===== src/rtl/clk_gate_ctrl.sv =====
// clk_gate_ctrl: per-domain clock-gate enable controller with serialized wake-up and idle hysteresis.
// Optional macro CLK_GATE_CTRL_STATS_EN adds per-domain gated-cycle counters (GATED_CNT, STATS_CLR).

module clk_gate_dom #(
  parameter int WAKE_CYCLES = 2,
  parameter int IDLE_CYCLES = 8,
  parameter int CNT_W       = 4
) (
  input  logic clk,
  input  logic rst_n,
  input  logic req,
  input  logic busy,
  input  logic force_on,
  input  logic grant,
  output logic is_pend,
  output logic wake_hold,
  output logic wake_nxt,
  output logic clk_en,
  output logic ack
);
  localparam logic [CNT_W-1:0] WAKE_LD = CNT_W'(WAKE_CYCLES - 1);
  localparam logic [CNT_W-1:0] IDLE_LD = CNT_W'(IDLE_CYCLES - 1);

  typedef enum logic [2:0] {S_OFF, S_PEND, S_WAKE, S_ON, S_IDLE} state_e;

  state_e           state_q, state_d;
  logic [CNT_W-1:0] cnt_q, cnt_d;
  logic             en_q, en_d, ack_q, ack_d, fsm_ack;

  always_comb begin
    state_d = state_q;
    cnt_d   = cnt_q;
    fsm_ack = 1'b0;
    case (state_q)
      S_OFF:  if (req) state_d = S_PEND;
      S_PEND: begin
        if (grant) begin
          state_d = S_WAKE;
          cnt_d   = WAKE_LD;
        end else if (!req && !force_on) begin
          state_d = S_OFF;
        end
      end
      S_WAKE: begin
        // REQ is ignored here: a started wake always completes
        if (cnt_q == '0) begin
          state_d = S_ON;
          fsm_ack = 1'b1;
        end else begin
          cnt_d = cnt_q - CNT_W'(1);
        end
      end
      S_ON: begin
        if (!req && !busy) begin
          state_d = S_IDLE;
          cnt_d   = IDLE_LD;
        end else begin
          fsm_ack = req;
        end
      end
      S_IDLE: begin
        if (req) begin
          state_d = S_ON;
          cnt_d   = '0;
          fsm_ack = 1'b1;
        end else if (busy) begin
          state_d = S_ON;
          cnt_d   = '0;
        end else if (cnt_q != '0) begin
          cnt_d = cnt_q - CNT_W'(1);
        end else if (!force_on) begin
          state_d = S_OFF;
        end
      end
      default: state_d = S_OFF;
    endcase
    en_d  = force_on | (state_d inside {S_WAKE, S_ON, S_IDLE});
    ack_d = force_on ? req : fsm_ack;
  end

  always_ff @(posedge clk or negedge rst_n) begin
    if (!rst_n) begin
      state_q <= S_OFF;
      cnt_q   <= '0;
      en_q    <= 1'b0;
      ack_q   <= 1'b0;
    end else begin
      state_q <= state_d;
      cnt_q   <= cnt_d;
      en_q    <= en_d;
      ack_q   <= ack_d;
    end
  end

  assign is_pend   = (state_q == S_PEND);
  // a domain on its last WAKE cycle frees the arbiter so the next wake has no bubble
  assign wake_hold = (state_q == S_WAKE) && (cnt_q != '0);
  assign wake_nxt  = (state_d == S_WAKE);
  assign clk_en    = en_q;
  assign ack       = ack_q;
endmodule

module clk_gate_ctrl #(
  parameter int N           = 4,
  parameter int WAKE_CYCLES = 2,
  parameter int IDLE_CYCLES = 8,
  parameter int CNT_W       = 4
) (
  input  logic           CLK,
  input  logic           RST,
  input  logic [N-1:0]   REQ,
  input  logic [N-1:0]   BUSY,
  input  logic           FORCE_ON,
`ifdef CLK_GATE_CTRL_STATS_EN
  input  logic           STATS_CLR,
  output logic [N*16-1:0] GATED_CNT,
`endif
  output logic [N-1:0]   CLK_EN,
  output logic [N-1:0]   ACK,
  output logic           WAKE_BUSY
);
  logic [N-1:0] is_pend, wake_hold, wake_nxt, cand, grant;
  logic         found, wake_busy_d, wake_busy_q;

  // fixed-priority wake arbiter: lowest-index PEND domain that still wants its clock
  assign cand = is_pend & (REQ | {N{FORCE_ON}});

  always_comb begin
    grant = '0;
    found = 1'b0;
    for (int i = 0; i < N; i++) begin
      if (cand[i] && !found && !(|wake_hold)) begin
        grant[i] = 1'b1;
        found    = 1'b1;
      end
    end
    wake_busy_d = |wake_nxt;
  end

  for (genvar i = 0; i < N; i++) begin : g_dom
    clk_gate_dom #(
      .WAKE_CYCLES(WAKE_CYCLES),
      .IDLE_CYCLES(IDLE_CYCLES),
      .CNT_W      (CNT_W)
    ) u_dom (
      .clk      (CLK),
      .rst_n    (RST),
      .req      (REQ[i]),
      .busy     (BUSY[i]),
      .force_on (FORCE_ON),
      .grant    (grant[i]),
      .is_pend  (is_pend[i]),
      .wake_hold(wake_hold[i]),
      .wake_nxt (wake_nxt[i]),
      .clk_en   (CLK_EN[i]),
      .ack      (ACK[i])
    );
  end

  always_ff @(posedge CLK or negedge RST) begin
    if (!RST) wake_busy_q <= 1'b0;
    else      wake_busy_q <= wake_busy_d;
  end

  assign WAKE_BUSY = wake_busy_q;

`ifdef CLK_GATE_CTRL_STATS_EN
  logic [N-1:0][15:0] gcnt_q, gcnt_d;

  always_comb begin
    for (int i = 0; i < N; i++) begin
      gcnt_d[i] = gcnt_q[i];
      if (STATS_CLR)
        gcnt_d[i] = '0;
      else if (!CLK_EN[i] && gcnt_q[i] != 16'hFFFF)
        gcnt_d[i] = gcnt_q[i] + 16'd1;
    end
  end

  always_ff @(posedge CLK or negedge RST) begin
    if (!RST) gcnt_q <= '0;
    else      gcnt_q <= gcnt_d;
  end

  assign GATED_CNT = gcnt_q;
`endif
endmodule


===== config.mk =====
export PLATFORM = ihp-sg13g2
export DESIGN_NAME = clk_gate_ctrl
export DESIGN_NICKNAME = d
export VERILOG_FILES = /design/src/rtl/clk_gate_ctrl.sv
export SDC_FILE = /design/constraint.sdc
export NUM_CORES = 1
export LEC_CHECK = 0
export ABC_AREA = 1
export BUFFER_PORTS_ARGS = -buffer_cell sg13g2_buf_4
export CORE_MARGIN = 24
export CORE_UTILIZATION = 57
export DETAILED_ROUTE_END_ITERATION = 7
export PLACE_DENSITY = 0.87
export SLEW_MARGIN = 20
export SYNTH_ARGS = -nofsm -noshare
export SYNTH_HDL_FRONTEND = slang
export SYNTH_SLANG_ARGS = --single-unit

===== constraint.sdc =====
create_clock -name CLK -period 1.5 [get_ports CLK]
set_input_delay 0.3 -clock CLK [delete_from_list [all_inputs] [get_ports CLK]]
set_output_delay 0.3 -clock CLK [all_outputs]
set_load 0.005 [all_outputs]

# Word-level counts from Yosys, hierarchy flattened

Cells that the tools add are included.

Reductions and logical operators: 58
Bitwise logic cells: 6
Add/sub/neg operators: 4
Equality and inequality tests: 44
Muxes and demuxes: 94

Operator list:

| kind                  | number |
|---|---|
| $mux W3               | 36 |
| $mux W4               | 24 |
| $pmux W4 S4           | 4 |
| $pmux W3 S5           | 4 |
| $eq A3 B2 Y1 const B  | 16 |
| $reduce_bool A4 Y1    | 8 |
| $eq A3 B3 Y1 const B  | 8 |
| $mux W1               | 22 |
| $reduce_and A5 Y1     | 4 |
| $logic_and A1 B1 Y1   | 19 |
| $logic_not A4 Y1      | 4 |
| $ne A2 B1 Y1 const B  | 8 |
| $ne A4 B3 Y1 const B  | 4 |
| $sub A4 B1 Y4 const B | 4 |
| $logic_not A1 Y1      | 13 |
| $eq A3 B1 Y1 const B  | 4 |
| $logic_not A3 Y1      | 4 |
| $pmux W1 S3           | 4 |
| $reduce_bool A3 Y1    | 4 |
| $ne A2 B2 Y1 const B  | 4 |
| $reduce_or A4 Y1      | 2 |
| $and A4 B4 Y4         | 1 |
| $or A1 B1 Y1          | 4 |
| $or A4 B4 Y4          | 1 |

Register bits: 37
Output and inout bits: 9
Input bits: 11

# Logic depth before layout (Yosys ltp)

Gate-level depths: netlist of the first run.

Depth in word-level cells: 23
Gate-level depth with buffers: 12
Mapped depth without buffers: 12

# Modules after synthesis

From an unflattened synthesis of the first run, not the netlist that was laid out.

Cell total of the unflattened synthesis: 349
Area total of the unflattened synthesis: 4450.7 um^2

Modules (own cells, without submodules):

| module                             | times used | area an instance (um^2) | cells each | sequential area each (um^2) |
|---|---|---|---|---|
| clk_gate_dom at g_dom[2].u_dom ... | 2          | 1036.0                  | 81         | 440.9 |
| clk_gate_dom at g_dom[0].u_dom     | 1          | 1094.1                  | 83         | 440.9 |
| clk_gate_dom at g_dom[1].u_dom     | 1          | 1063.2                  | 83         | 440.9 |
| clk_gate_ctrl                      | 1          | 221.4                   | 21         | 49.0 |

# Worst setup path after synthesis of the first run

No wires, ideal clock.

Kind: register to register
Start point: register g_dom[3].u_dom.cnt_q[0]
End point: register g_dom[3].u_dom.cnt_q[1]
Setup time: 0.127 ns
Arrival: 0.940 ns
Cell stages (with the launch flop): 10
Period minus slack after synthesis: 1.067 ns
Path slack: 0.433 ns
Cell sequence: dfrbpq_1 -> nor2_2 -> nand3_1 -> nand2_1 -> nand2_2 -> nor2_2 -> nand3_1 -> nand2_1 -> nand2_2 -> o21ai_1

Longest elaborated chain between the ends: 20

Ends and longest elaborated chain:

| element                            | line   | RTL |
|---|---|---|
| from (decl)                        | 27     | `logic [CNT_W-1:0] cnt_q, cnt_d;` |
| from (signal assigned)             | 89     | `cnt_q <= cnt_d;` |
| $reduce_bool A4 Y1                 | 69, 97 |  |
| $logic_and A1 B1 Y1                | 97     | `assign wake_hold = (state_q == S_WAKE) && (cnt_q != '0);` |
| $reduce_or A4 Y1                   | 132    | `if (cand[i] && !found && !(\|wake_hold)) begin` |
| $logic_not A1 Y1                   | 132    |  |
| $logic_and A1 B1 Y1                | 132    |  |
| $mux W1                            | 132    |  |
| $logic_not A1 Y1                   | 132    |  |
| $logic_and A1 B1 Y1 (2 in a row)   | 132    |  |
| $mux W1                            | 132    |  |
| $logic_not A1 Y1                   | 132    |  |
| $logic_and A1 B1 Y1 (2 in a row)   | 132    |  |
| $mux W1                            | 132    |  |
| $logic_not A1 Y1                   | 132    |  |
| $logic_and A1 B1 Y1 (2 in a row)   | 132    |  |
| $mux W1                            | 132    |  |
| $ne A2 B1 Y1 (no source line)      | n/a    |  |
| $reduce_and A5 Y1 (no source line) | n/a    |  |

Parallel ways exist; a longest one is shown, timed or not. The select of a mux whose other input is x is not followed.
A chain may end at the register's enable or synchronous reset.

# Worst setup path after layout of the first run

Start point: register g_dom[3].u_dom.cnt_q[0]
End point: register g_dom[2].u_dom.cnt_q[3]

Longest elaborated chain between the ends: 16

Ends and longest elaborated chain:

| element                              | line |
|---|---|
| $reduce_bool A4 Y1 *                 | 97 |
| $logic_and A1 B1 Y1 *                | 97 |
| $reduce_or A4 Y1 *                   | 132 |
| $logic_not A1 Y1 *                   | 132 |
| $logic_and A1 B1 Y1                  | 132 |
| $mux W1                              | 132 |
| $logic_not A1 Y1                     | 132 |
| $logic_and A1 B1 Y1 (2 in a row)     | 132 |
| $mux W1                              | 132 |
| $logic_not A1 Y1                     | 132 |
| $logic_and A1 B1 Y1                  | 132 |
| $logic_and A1 B1 Y1 *                | 132 |
| $mux W1 *                            | 132 |
| $ne A2 B1 Y1 (no source line) *      | n/a |
| $reduce_and A5 Y1 (no source line) * | n/a |
| to (signal assigned)                 | 89 |
| to (decl)                            | 27 |

Mark *: on every way between the ends. The rest lies on a longest branch, timed or not.

==> flow_metrics.env, run 1 <==
export IMPL_status="completed"
export IMPL_setup_violations=0
export IMPL_worstPathArrival_ns=1.34
export IMPL_cts_tree="built"
export IMPL_htree_levels=3
export IMPL_gp_congestion=0.493
export IMPL_grt_first_pass_wirelength_mm=9.96
export IMPL_fin_crit_sh_pct=82.3
export IMPL_slowest_stage="dfrbpq_1"
export IMPL_hold_depth=2
export IMPL_grt_setup_unrepaired="no"
export IMPL_slew_violations=0
export IMPL_grt_start_max_net_pins=9
export IMPL_criticalPathCategory="reg -> reg"
export IMPL_area_growth_pct=11.2
export IMPL_finalNetCount=331
export IMPL_fmax_mhz=810
export IMPL_cts_hold_buf=0
export IMPL_reg2reg_from="g_dom[3].u_dom.cnt_q[0]$_DFFE_PN0P_"
export IMPL_cap_violations=0
export IMPL_drt_iter0_drc=125
export IMPL_synth_cell_types=26
export IMPL_finalCriticalPeriod_ns=1.23
export IMPL_n_tap_cell=0
export IMPL_die_x_um=131
export IMPL_syn_inst=288
export IMPL_drv_fanout=0
export IMPL_hold_path_startpoint="BUSY[3]"
export IMPL_root_buffer="buf_4"
export IMPL_antenna_found_initial=0
export IMPL_path_max_fanout=6
export IMPL_fin_skew_ns=0.00596
export IMPL_path_cells="nor2_2 > nand3_1 > nand2_1 > nand2_2 > nor2_2 > nand3_1 > nand2_1 > nand2_2 > a21oi_1 > nor2_1"
export IMPL_critPathMaxStageDelay_ns=0.20
export IMPL_r2r_slack_ns=0.27
export IMPL_fin_cells=321
export IMPL_min_to="g_dom[3].u_dom.state_q[2]$_DFF_PN0_"
export IMPL_drt_pass1_iter_count=4
export IMPL_route_vias_total=1838
export IMPL_io_pins=20
export IMPL_drt_vias_per_instance=5.73
export IMPL_cts_max_path_buffers=2
export IMPL_initial_utilization_pct=59.7
export IMPL_ys_ff_latch=37
export IMPL_num_antenna_cells=0
export IMPL_layout_common_cells="inv_1, nand2_1, dfrbpq_1, buf_4, nor2_1"
export IMPL_routedWlPerCell_um=19.0
export IMPL_required_ns=1.61
export IMPL_syn_avg_cell_area_um2=13.6
export IMPL_placed_cells=309
export IMPL_synth_ff_type="dfrbpq_1"
export IMPL_dieArea_mm2=0.0171
export IMPL_synth_fp_nets=299
export IMPL_fp_dieH_um=131
export IMPL_cts_setup_buffers=0
export IMPL_cp_start_kind="register"
export IMPL_portBuffers=19
export IMPL_mostFrequentLayoutCell="inv_1"
export IMPL_worstReg2RegEnd="g_dom[2].u_dom.cnt_q[3]$_DFFE_PN0P_"
export IMPL_postCtsResizedCells=0
export IMPL_worst_pin_slew_ns=0.241
export IMPL_clk_latency_ns=0.22
export IMPL_cts_buffers=9
export IMPL_drc=0
export IMPL_leakage_uw=0.162
export IMPL_ant_nets=0
export IMPL_hold_path_class="in -> reg"
export IMPL_wirelength_mm=6.11
export IMPL_fin_tns_setup_ns=0
export IMPL_rows=21
export IMPL_power_density_mw_per_mm2=913
export IMPL_yosysSeqAreaShare_pct=46.4
export IMPL_coreArea_mm2=0.00655
export IMPL_clock_sinks=37
export IMPL_ys_warn_count=1
export IMPL_grt_usage_pct=5.03
export IMPL_max_slew_margin_pct=90.4
export IMPL_reg2regPathDepth=10
export IMPL_endpoint_kind="register"
export IMPL_hold_violations=0
export IMPL_drive_above_1_share_pct=13.1
export IMPL_cts_clk_slew_worst_paths_ns=0.04
export IMPL_synth_cell_area_mm2=0.00391
export IMPL_first_global_vias=1851
export IMPL_peakVddDrop_uv=12500
export IMPL_grt_ovfl_total=0
export IMPL_hpwlAfterDp_mm=4.90
[logic make-up after synthesis]
group | Yosys count | share of synthesized area [%]
AO/OA/AOI/OAI | 49 | 12.4
AND/OR/NAND/NOR | 138 | 30.5
XOR/XNOR | 6 | 2.23
flip-flops | 37 | 46.4
buffers and inverters | 58 | 8.54
[per-layer routing]
layer,routed length [um],track usage [%]
Metal2,3090,12.3
Metal4,174,0
Metal3,2840,8.24
Metal5,0,0
[power by group]
part           total [uW]  switching, uW  internal (uW)
Combinational        1550            923            630
Clock                 444            219            225
Sequential           1970            138           1830
Total                3970           1280           2690
[per-stage QoR]
stage	area (um^2)	power (uW)	setup WS, ns	hold WS, ns	util (%)
after floorplan	3910	3140	0.433	0.249	-
after global placement	4200	3490	0.278	0.259	64.1
after detailed placement	4200	3540	0.219	0.270	64.1
after CTS	4350	3990	0.264	0.227	66.3
after global routing	4350	4270	0.0942	0.222	66.3
final	4350	3970	0.265	0.243	66.3
[cells in the mapped netlist (5+ instances only)]
cell,number,area share [%]
nand2_1,41,7.6
nand2_2,6,1.7
nand2b_1,8,1.9
nand3b_1,5,1.6
xnor2_1,5,1.9
o21ai_1,19,4.4
nor2_1,27,5.0
buf_1,9,1.7
nor3_1,11,2.6
dfrbpq_1,37,46
a221oi_1,5,1.9
nor2_2,5,1.4
nor2b_1,8,1.9
a21oi_1,21,4.9
nand3_1,17,3.9
inv_1,48,6.7
[worst max-delay path: cells and delay by family, from the launching register on]
family | cells | cell delay (ns)
flops | 1 | 0.20
simple gates | 9 | 0.83
compound gates | 1 | 0.09
[layout make-up]
type	instances	area [um^2]
Fill cell	334	2210
Sequential cell	37	1810
Multi-Input combinational cell	193	1760
Timing Repair Buffer	30	356
Inverter	49	269
Clock buffer	9	131
Clock inverter	3	16.3
[state kept, by name (all words and copies together), names as in the netlist]
register,cells
g_dom.u_dom.ack,4
g_dom.u_dom.clk_en,4
g_dom.u_dom.state_q,12
g_dom.u_dom.cnt_q,16
WAKE_BUSY,1
[worst max-delay path by stage]
stage                                        start                                  end  cells past startpoint
2_1_floorplan  g_dom[3].u_dom.cnt_q[0]$_DFFE_PN0P_  g_dom[3].u_dom.cnt_q[1]$_DFFE_PN0P_                      9
3_3_place_gp                              FORCE_ON  g_dom[2].u_dom.cnt_q[3]$_DFFE_PN0P_                      9
3_5_place_dp                              FORCE_ON  g_dom[3].u_dom.cnt_q[1]$_DFFE_PN0P_                      8
4_1_cts        g_dom[3].u_dom.cnt_q[0]$_DFFE_PN0P_  g_dom[3].u_dom.cnt_q[1]$_DFFE_PN0P_                      9
5_1_grt        g_dom[3].u_dom.cnt_q[0]$_DFFE_PN0P_  g_dom[2].u_dom.cnt_q[3]$_DFFE_PN0P_                     10
6_report       g_dom[3].u_dom.cnt_q[0]$_DFFE_PN0P_  g_dom[2].u_dom.cnt_q[3]$_DFFE_PN0P_                     10
Power figures use the tool's default switching activity.
==> inputs of run 2 (changes only) <==
==> constraint.sdc (replaced) <==
create_clock -name CLK -period 1.2 [get_ports CLK]
set_input_delay 0.24 -clock CLK [delete_from_list [all_inputs] [get_ports CLK]]
set_output_delay 0.24 -clock CLK [all_outputs]
set_load 0.005 [all_outputs]
==> run 2 against run 1 <==
Sequential cell count is the same. Critical path depth is the same. Register-to-register slack lost 0.25 ns. Wire length grew 14%. Final cell count grew 7.8%. Utilization grew 4.1 points.
==> flow_metrics.env, run 2 (synthesis results as in run 1) <==
export IMPL_path_cells="nor2_2 > nand3b_1 > nand2_1 > nand2_2 > nor2_2 > nand3_1 > buf_1 > nand2b_1 > nand3_1 > nand3_1"
export IMPL_coreArea_mm2=0.00655
export IMPL_endpoint_kind="register"
export IMPL_r2r_slack_ns=0.02
export IMPL_setup_violations=0
export IMPL_cp_startpoint="g_dom[0].u_dom.cnt_q[1]$_DFFE_PN0P_"
export IMPL_mostFrequentLayoutCell="inv_1"
export IMPL_worst_pin_slew_ns=0.256
export IMPL_cts_hold_buf=0
export IMPL_grt_setup_unrepaired="yes"
export IMPL_n_fill_cell=338
export IMPL_ant_nets=0
export IMPL_hpwlAfterDp_mm=5.29
export IMPL_cpMostUsedCell="nand3_1"
export IMPL_drt_iter0_drc=134
export IMPL_fin_skew_ns=0.00504
export IMPL_grt_usage_pct=5.63
export IMPL_grt_start_max_net_pins=9
export IMPL_final_area_mm2=0.00461
export IMPL_gp_congestion=0.484
export IMPL_largest_reg_flops=16
export IMPL_first_global_vias=1932
export IMPL_finalNetCount=356
export IMPL_reg2regPathDepth=10
export IMPL_drc=0
export IMPL_drt_vias_per_instance=5.82
export IMPL_finalCriticalPeriod_ns=1.18
export IMPL_required_ns=1.31
export IMPL_max_slew_margin_pct=89.8
export IMPL_cp_start_kind="register"
export IMPL_die_x_um=131
export IMPL_path_max_fanout=6
export IMPL_dieArea_mm2=0.0171
export IMPL_p_total_uw=5290
export IMPL_n_tap_cell=0
export IMPL_routedWlPerCell_um=20.2
export IMPL_reg_top3="g_dom.u_dom.cnt_q (16), g_dom.u_dom.state_q (12)"
export IMPL_cts_buffers=9
export IMPL_worst_path_buf_inv=1
export IMPL_fmax_mhz=847
export IMPL_layout_common_cells="inv_1, nand2_1, buf_1, dfrbpq_1, buf_4"
export IMPL_power_density_mw_per_mm2=1150
export IMPL_peakVddDrop_uv=8360
export IMPL_placed_cell_area_mm2=0.00431
export IMPL_criticalPathCategory="reg -> reg"
export IMPL_leakage_uw=0.143
export IMPL_hold_violations=0
export IMPL_cap_violations=0
export IMPL_drive_above_1_share_pct=18.5
export IMPL_cts_max_path_buffers=2
export IMPL_antenna_found_initial=0
export IMPL_rows=21
export IMPL_drt_pass1_iter_count=4
export IMPL_io_pins=20
export IMPL_crit_family="simple AND/OR/NAND/NOR gates"
export IMPL_hold_path_class="in -> reg"
export IMPL_fin_crit_sh_pct=98.4
export IMPL_initial_utilization_pct=59.7
export IMPL_critPathMaxStageDelay_ns=0.20
export IMPL_worstPathArrival_ns=1.29
export IMPL_htree_levels=3
export IMPL_area_growth_pct=18.0
export IMPL_slowest_stage="dfrbpq_1"
export IMPL_drv_fanout=0
export IMPL_slew_violations=0
export IMPL_route_vias_total=2012
export IMPL_status="completed"
export IMPL_portBuffers=19
export IMPL_clk_latency_ns=0.23
export IMPL_top_register="g_dom.u_dom.cnt_q"
export IMPL_wirelength_mm=6.99
export IMPL_root_buffer="buf_4"
export IMPL_clock_sinks=37
export IMPL_grt_first_pass_wirelength_mm=11.0
export IMPL_holdWs_ns=0.164
export IMPL_grt_ovfl_total=0
export IMPL_endpoint="WAKE_BUSY$_DFF_PN0_"
export IMPL_cts_tree="built"
export IMPL_reg2reg_from="g_dom[0].u_dom.cnt_q[1]$_DFFE_PN0P_"
export IMPL_fp_dieH_um=131
export IMPL_num_antenna_cells=0
export IMPL_cp_depth=10
export IMPL_worstReg2RegEnd="WAKE_BUSY$_DFF_PN0_"
export IMPL_cts_clk_slew_worst_paths_ns=0.04
-- run 2: changes by cell type in the layout (fill, tap and decap cells not counted), sizes merged --
cell / previous run / this run
buf: 39 / 64
-- run 2: cell type report --
type                    count  area (um^2)  share of cell area, %
multi-input cells         193         1830                   39.7
flip-flops and latches     37         1820                   39.5
repair buffers             55          541                   11.7
inverters                  49          272                   5.90
clock buffers               9          131                   2.83
clock inverters             3         16.3                  0.354
-- run 2: per-layer routing --
layer   global-route usage, %  wire length (um)  vias up
Metal2                   14.2              3700      896
Metal5                      0                 0        -
Metal4                      0               211        0
Metal1                      -                 -     1066
Metal3                   8.91              3080       50
-- run 2: worst min path at each step --
stage | startpoint | endpoint | slack, ns | depth (start not counted)
2_1_floorplan | g_dom[1].u_dom.cnt_q[3]$_DFFE_PN0P_ | g_dom[1].u_dom.cnt_q[3]$_DFFE_PN0P_ | 0.25 | 2
3_3_place_gp | g_dom[1].u_dom.cnt_q[3]$_DFFE_PN0P_ | g_dom[1].u_dom.cnt_q[3]$_DFFE_PN0P_ | 0.26 | 2
3_5_place_dp | g_dom[1].u_dom.cnt_q[3]$_DFFE_PN0P_ | g_dom[1].u_dom.cnt_q[3]$_DFFE_PN0P_ | 0.27 | 2
4_1_cts | BUSY[3] | g_dom[3].u_dom.state_q[2]$_DFF_PN0_ | 0.16 | 2
5_1_grt | BUSY[3] | g_dom[3].u_dom.state_q[2]$_DFF_PN0_ | 0.14 | 2
6_report | BUSY[3] | g_dom[3].u_dom.state_q[2]$_DFF_PN0_ | 0.16 | 2
-- run 2: power by group --
| group | switching [uW] | total [uW] | internal, uW |
|---|---|---|---|
| clock network | 285 | 567 | 282 |
| registers | 187 | 2490 | 2310 |
| logic | 1310 | 2230 | 918 |
| total | 1780 | 5290 | 3510 |
-- run 2: worst reg2reg max path, stage delays in order (launching register included) --
cell and delay (ns):
dfrbpq_1 0.20, nor2_2 0.08, nand3b_1 0.11, nand2_1 0.08, nand2_2 0.05, nor2_2 0.12, nand3_1 0.13, buf_1 0.11
nand2b_1 0.05, nand3_1 0.08, nand3_1 0.05
-- run 2: what timing repair did --
item                                    4_1_cts  5_1_grt
gates resized for setup                       1       21
endpoints found under the setup margin        6       19
pin swaps                                     4       15
setup buffers                                 2        8
-- run 2: per-stage QoR --
stage	worst slack, ns	util [%]	setup TNS, ns	cells
3_3_place_gp	0.0317	65.8	0	324
3_5_place_dp	-0.00154	65.8	-0.00154	324
4_1_cts	0.00517	68.3	0	338
6_report	0.0195	70.4	0	346
5_1_grt	-0.0872	70.4	-0.859	346
2_1_floorplan	0.133	-	0	288
==> inputs of run 3 (changes only) <==
--- a/config.mk
+++ b/config.mk
@@ -11,6 +11,7 @@
 export CORE_UTILIZATION = 57
 export DETAILED_ROUTE_END_ITERATION = 7
 export PLACE_DENSITY = 0.87
+export SETUP_SLACK_MARGIN = 0.15
 export SLEW_MARGIN = 20
 export SYNTH_ARGS = -nofsm -noshare
 export SYNTH_HDL_FRONTEND = slang
==> run 3 against run 2 <==
Design area rose by 4.9%. Utilization rose by 3.4 points. Critical endpoint is now g_dom[2].u_dom.cnt_q[1]$_DFFE_PN0P_. Clock power fell by 0.7%. Sequential cell count did not move. Critical path depth fell by 1. Fmax fell by 1.6%. Total power rose by 6.3%. Register-to-register slack got worse by 0.02 ns. Final cell count rose by 4.0%. Global-route usage rose by 0.20 points. Non-clock buffer count rose by 14.
==> flow_metrics.env, run 3 (synthesis results as in run 1) <==
export IMPL_clock_sinks=37
export IMPL_grt_usage_pct=5.83
export IMPL_grt_start_max_net_pins=9
export IMPL_reg_top3="g_dom.u_dom.cnt_q (16), g_dom.u_dom.state_q (12)"
export IMPL_layout_common_cells="buf_1, inv_1, nand2_1, buf_4, dfrbpq_1"
export IMPL_coreArea_mm2=0.00655
export IMPL_cts_buffers=9
export IMPL_hpwlAfterDp_mm=5.21
export IMPL_drt_pass1_iter_count=4
export IMPL_required_ns=1.29
export IMPL_cts_clk_slew_worst_paths_ns=0.04
export IMPL_fmax_mhz=834
export IMPL_criticalPathCategory="reg -> reg"
export IMPL_n_tap_cell=0
export IMPL_area_growth_pct=23.8
export IMPL_cp_startpoint="g_dom[2].u_dom.cnt_q[0]$_DFFE_PN0P_"
export IMPL_cap_violations=0
export IMPL_fin_crit_sh_pct=100
export IMPL_dieArea_mm2=0.0171
export IMPL_hold_violations=0
export IMPL_largest_reg_flops=16
export IMPL_slew_violations=0
export IMPL_finalNetCount=370
export IMPL_ant_nets=0
export IMPL_drt_vias_per_instance=5.93
export IMPL_status="completed"
export IMPL_fp_dieH_um=131
export IMPL_rows=21
export IMPL_routedWlPerCell_um=20.2
export IMPL_grt_setup_unrepaired="yes"
export IMPL_ff_latch_area_mm2=0.00183
export IMPL_leakage_uw=0.142
export IMPL_fin_skew_ns=0.00895
export IMPL_first_global_vias=2033
export IMPL_portBuffers=19
export IMPL_htree_levels=3
export IMPL_worst_pin_slew_ns=0.247
export IMPL_route_vias_total=2133
export IMPL_n_fill_cell=291
export IMPL_multi_input_area_mm2=0.00192
export IMPL_mostFrequentLayoutCell="buf_1"
export IMPL_antenna_found_initial=0
export IMPL_cts_tree="built"
export IMPL_cp_start_kind="register"
export IMPL_die_x_um=131
export IMPL_setup_violations=0
export IMPL_initial_utilization_pct=59.7
export IMPL_drv_fanout=0
export IMPL_num_antenna_cells=0
export IMPL_fin_cells=360
export IMPL_cts_hold_buf=0
export IMPL_peakVddDrop_uv=17600
export IMPL_top_register="g_dom.u_dom.cnt_q"
export IMPL_cts_max_path_buffers=2
export IMPL_finalCriticalPeriod_ns=1.20
export IMPL_io_pins=20
export IMPL_path_max_fanout=6
export IMPL_drc=0
export IMPL_max_slew_margin_pct=90.1
export IMPL_hold_path_class="in -> reg"
export IMPL_drive_above_1_share_pct=25.8
export IMPL_final_area_mm2=0.00484
export IMPL_fin_tns_setup_ns=0
export IMPL_clk_latency_ns=0.23
export IMPL_hold_path_startpoint="BUSY[3]"
export IMPL_reg2reg_from="g_dom[2].u_dom.cnt_q[0]$_DFFE_PN0P_"
export IMPL_grt_first_pass_wirelength_mm=11.5
export IMPL_grt_ovfl_total=0
export IMPL_p_total_uw=5620
export IMPL_wirelength_mm=7.27
export IMPL_placed_cell_area_mm2=0.00433
export IMPL_root_buffer="buf_4"
export IMPL_endpoint_kind="register"
export IMPL_power_density_mw_per_mm2=1160
export IMPL_gp_congestion=0.498
export IMPL_placed_cells=325
export IMPL_worstPathArrival_ns=1.29
export IMPL_drt_iter0_drc=232
run 3: cell count changes in the layout (fill, tap and decap cells not counted), sizes merged:
cell | previous run | this run
buf | 64 | 78
run 3: final cells by class:
| class | count | area share [%] |
|---|---|---|
| Clock inverter | 3 | 0.337 |
| Multi-Input combinational cell | 193 | 39.6 |
| Sequential cell | 37 | 37.8 |
| Timing Repair Buffer | 69 | 13.6 |
| Inverter | 49 | 5.85 |
| Clock buffer | 9 | 2.70 |
run 3: worst paths after layout:
path | end | cells past startpoint | slack, ns
max | g_dom[2].u_dom.cnt_q[1]$_DFFE_PN0P_ | 9 | 0.0003
min | g_dom[3].u_dom.state_q[2]$_DFF_PN0_ | 2 | 0.17
max reg2reg | g_dom[2].u_dom.cnt_q[1]$_DFFE_PN0P_ | 9 | 0.0003
min reg2reg | g_dom[3].u_dom.cnt_q[3]$_DFFE_PN0P_ | 2 | 0.28
max in group asynchronous | g_dom[2].u_dom.state_q[1]$_DFF_PN0_ | 3 | 0.62
min in group asynchronous | g_dom[3].u_dom.cnt_q[0]$_DFFE_PN0P_ | 1 | 0.23
run 3: what timing repair did:
action	in CTS	in global routing
setup buffers	14	9
pin swaps	10	18
resized for setup	21	28
setup endpoints to repair	24	29
gates cloned	0	0
run 3: where the power goes:
group	internal [uW]	switching, uW
combinational	1100	1450
clock	282	281
sequential	2320	187
run 3: worst max-delay path, stage by stage (launching register included):
cell,delay (ns)
dfrbpq_2,0.19
nor2_2,0.07
nand3_1,0.13
nand2_2,0.06
nand2_2,0.06
nor2_2,0.11
nand3_1,0.16
nand2_1,0.08
nand2_2,0.11
o21ai_1,0.10
run 3: routing by layer:
metal / GRT usage [%] / routed length (um) / vias to the layer above
Metal4: 0 / 488 / 4
Metal5: 0 / 49 / -
Metal3: 8.61 / 3030 / 86
Metal1: - / - / 1097
Metal2: 15.6 / 3700 / 946
run 3: per-stage QoR:
stage          hold slack [ns]  setup WS [ns]  util (%)
2_1_floorplan            0.249          0.140         -
3_3_place_gp             0.260       -0.00647      66.0
3_5_place_dp             0.264        -0.0258      66.0
4_1_cts                  0.166         0.0278      71.1
5_1_grt                  0.139         -0.121      73.8
6_report                 0.169       0.000318      73.8
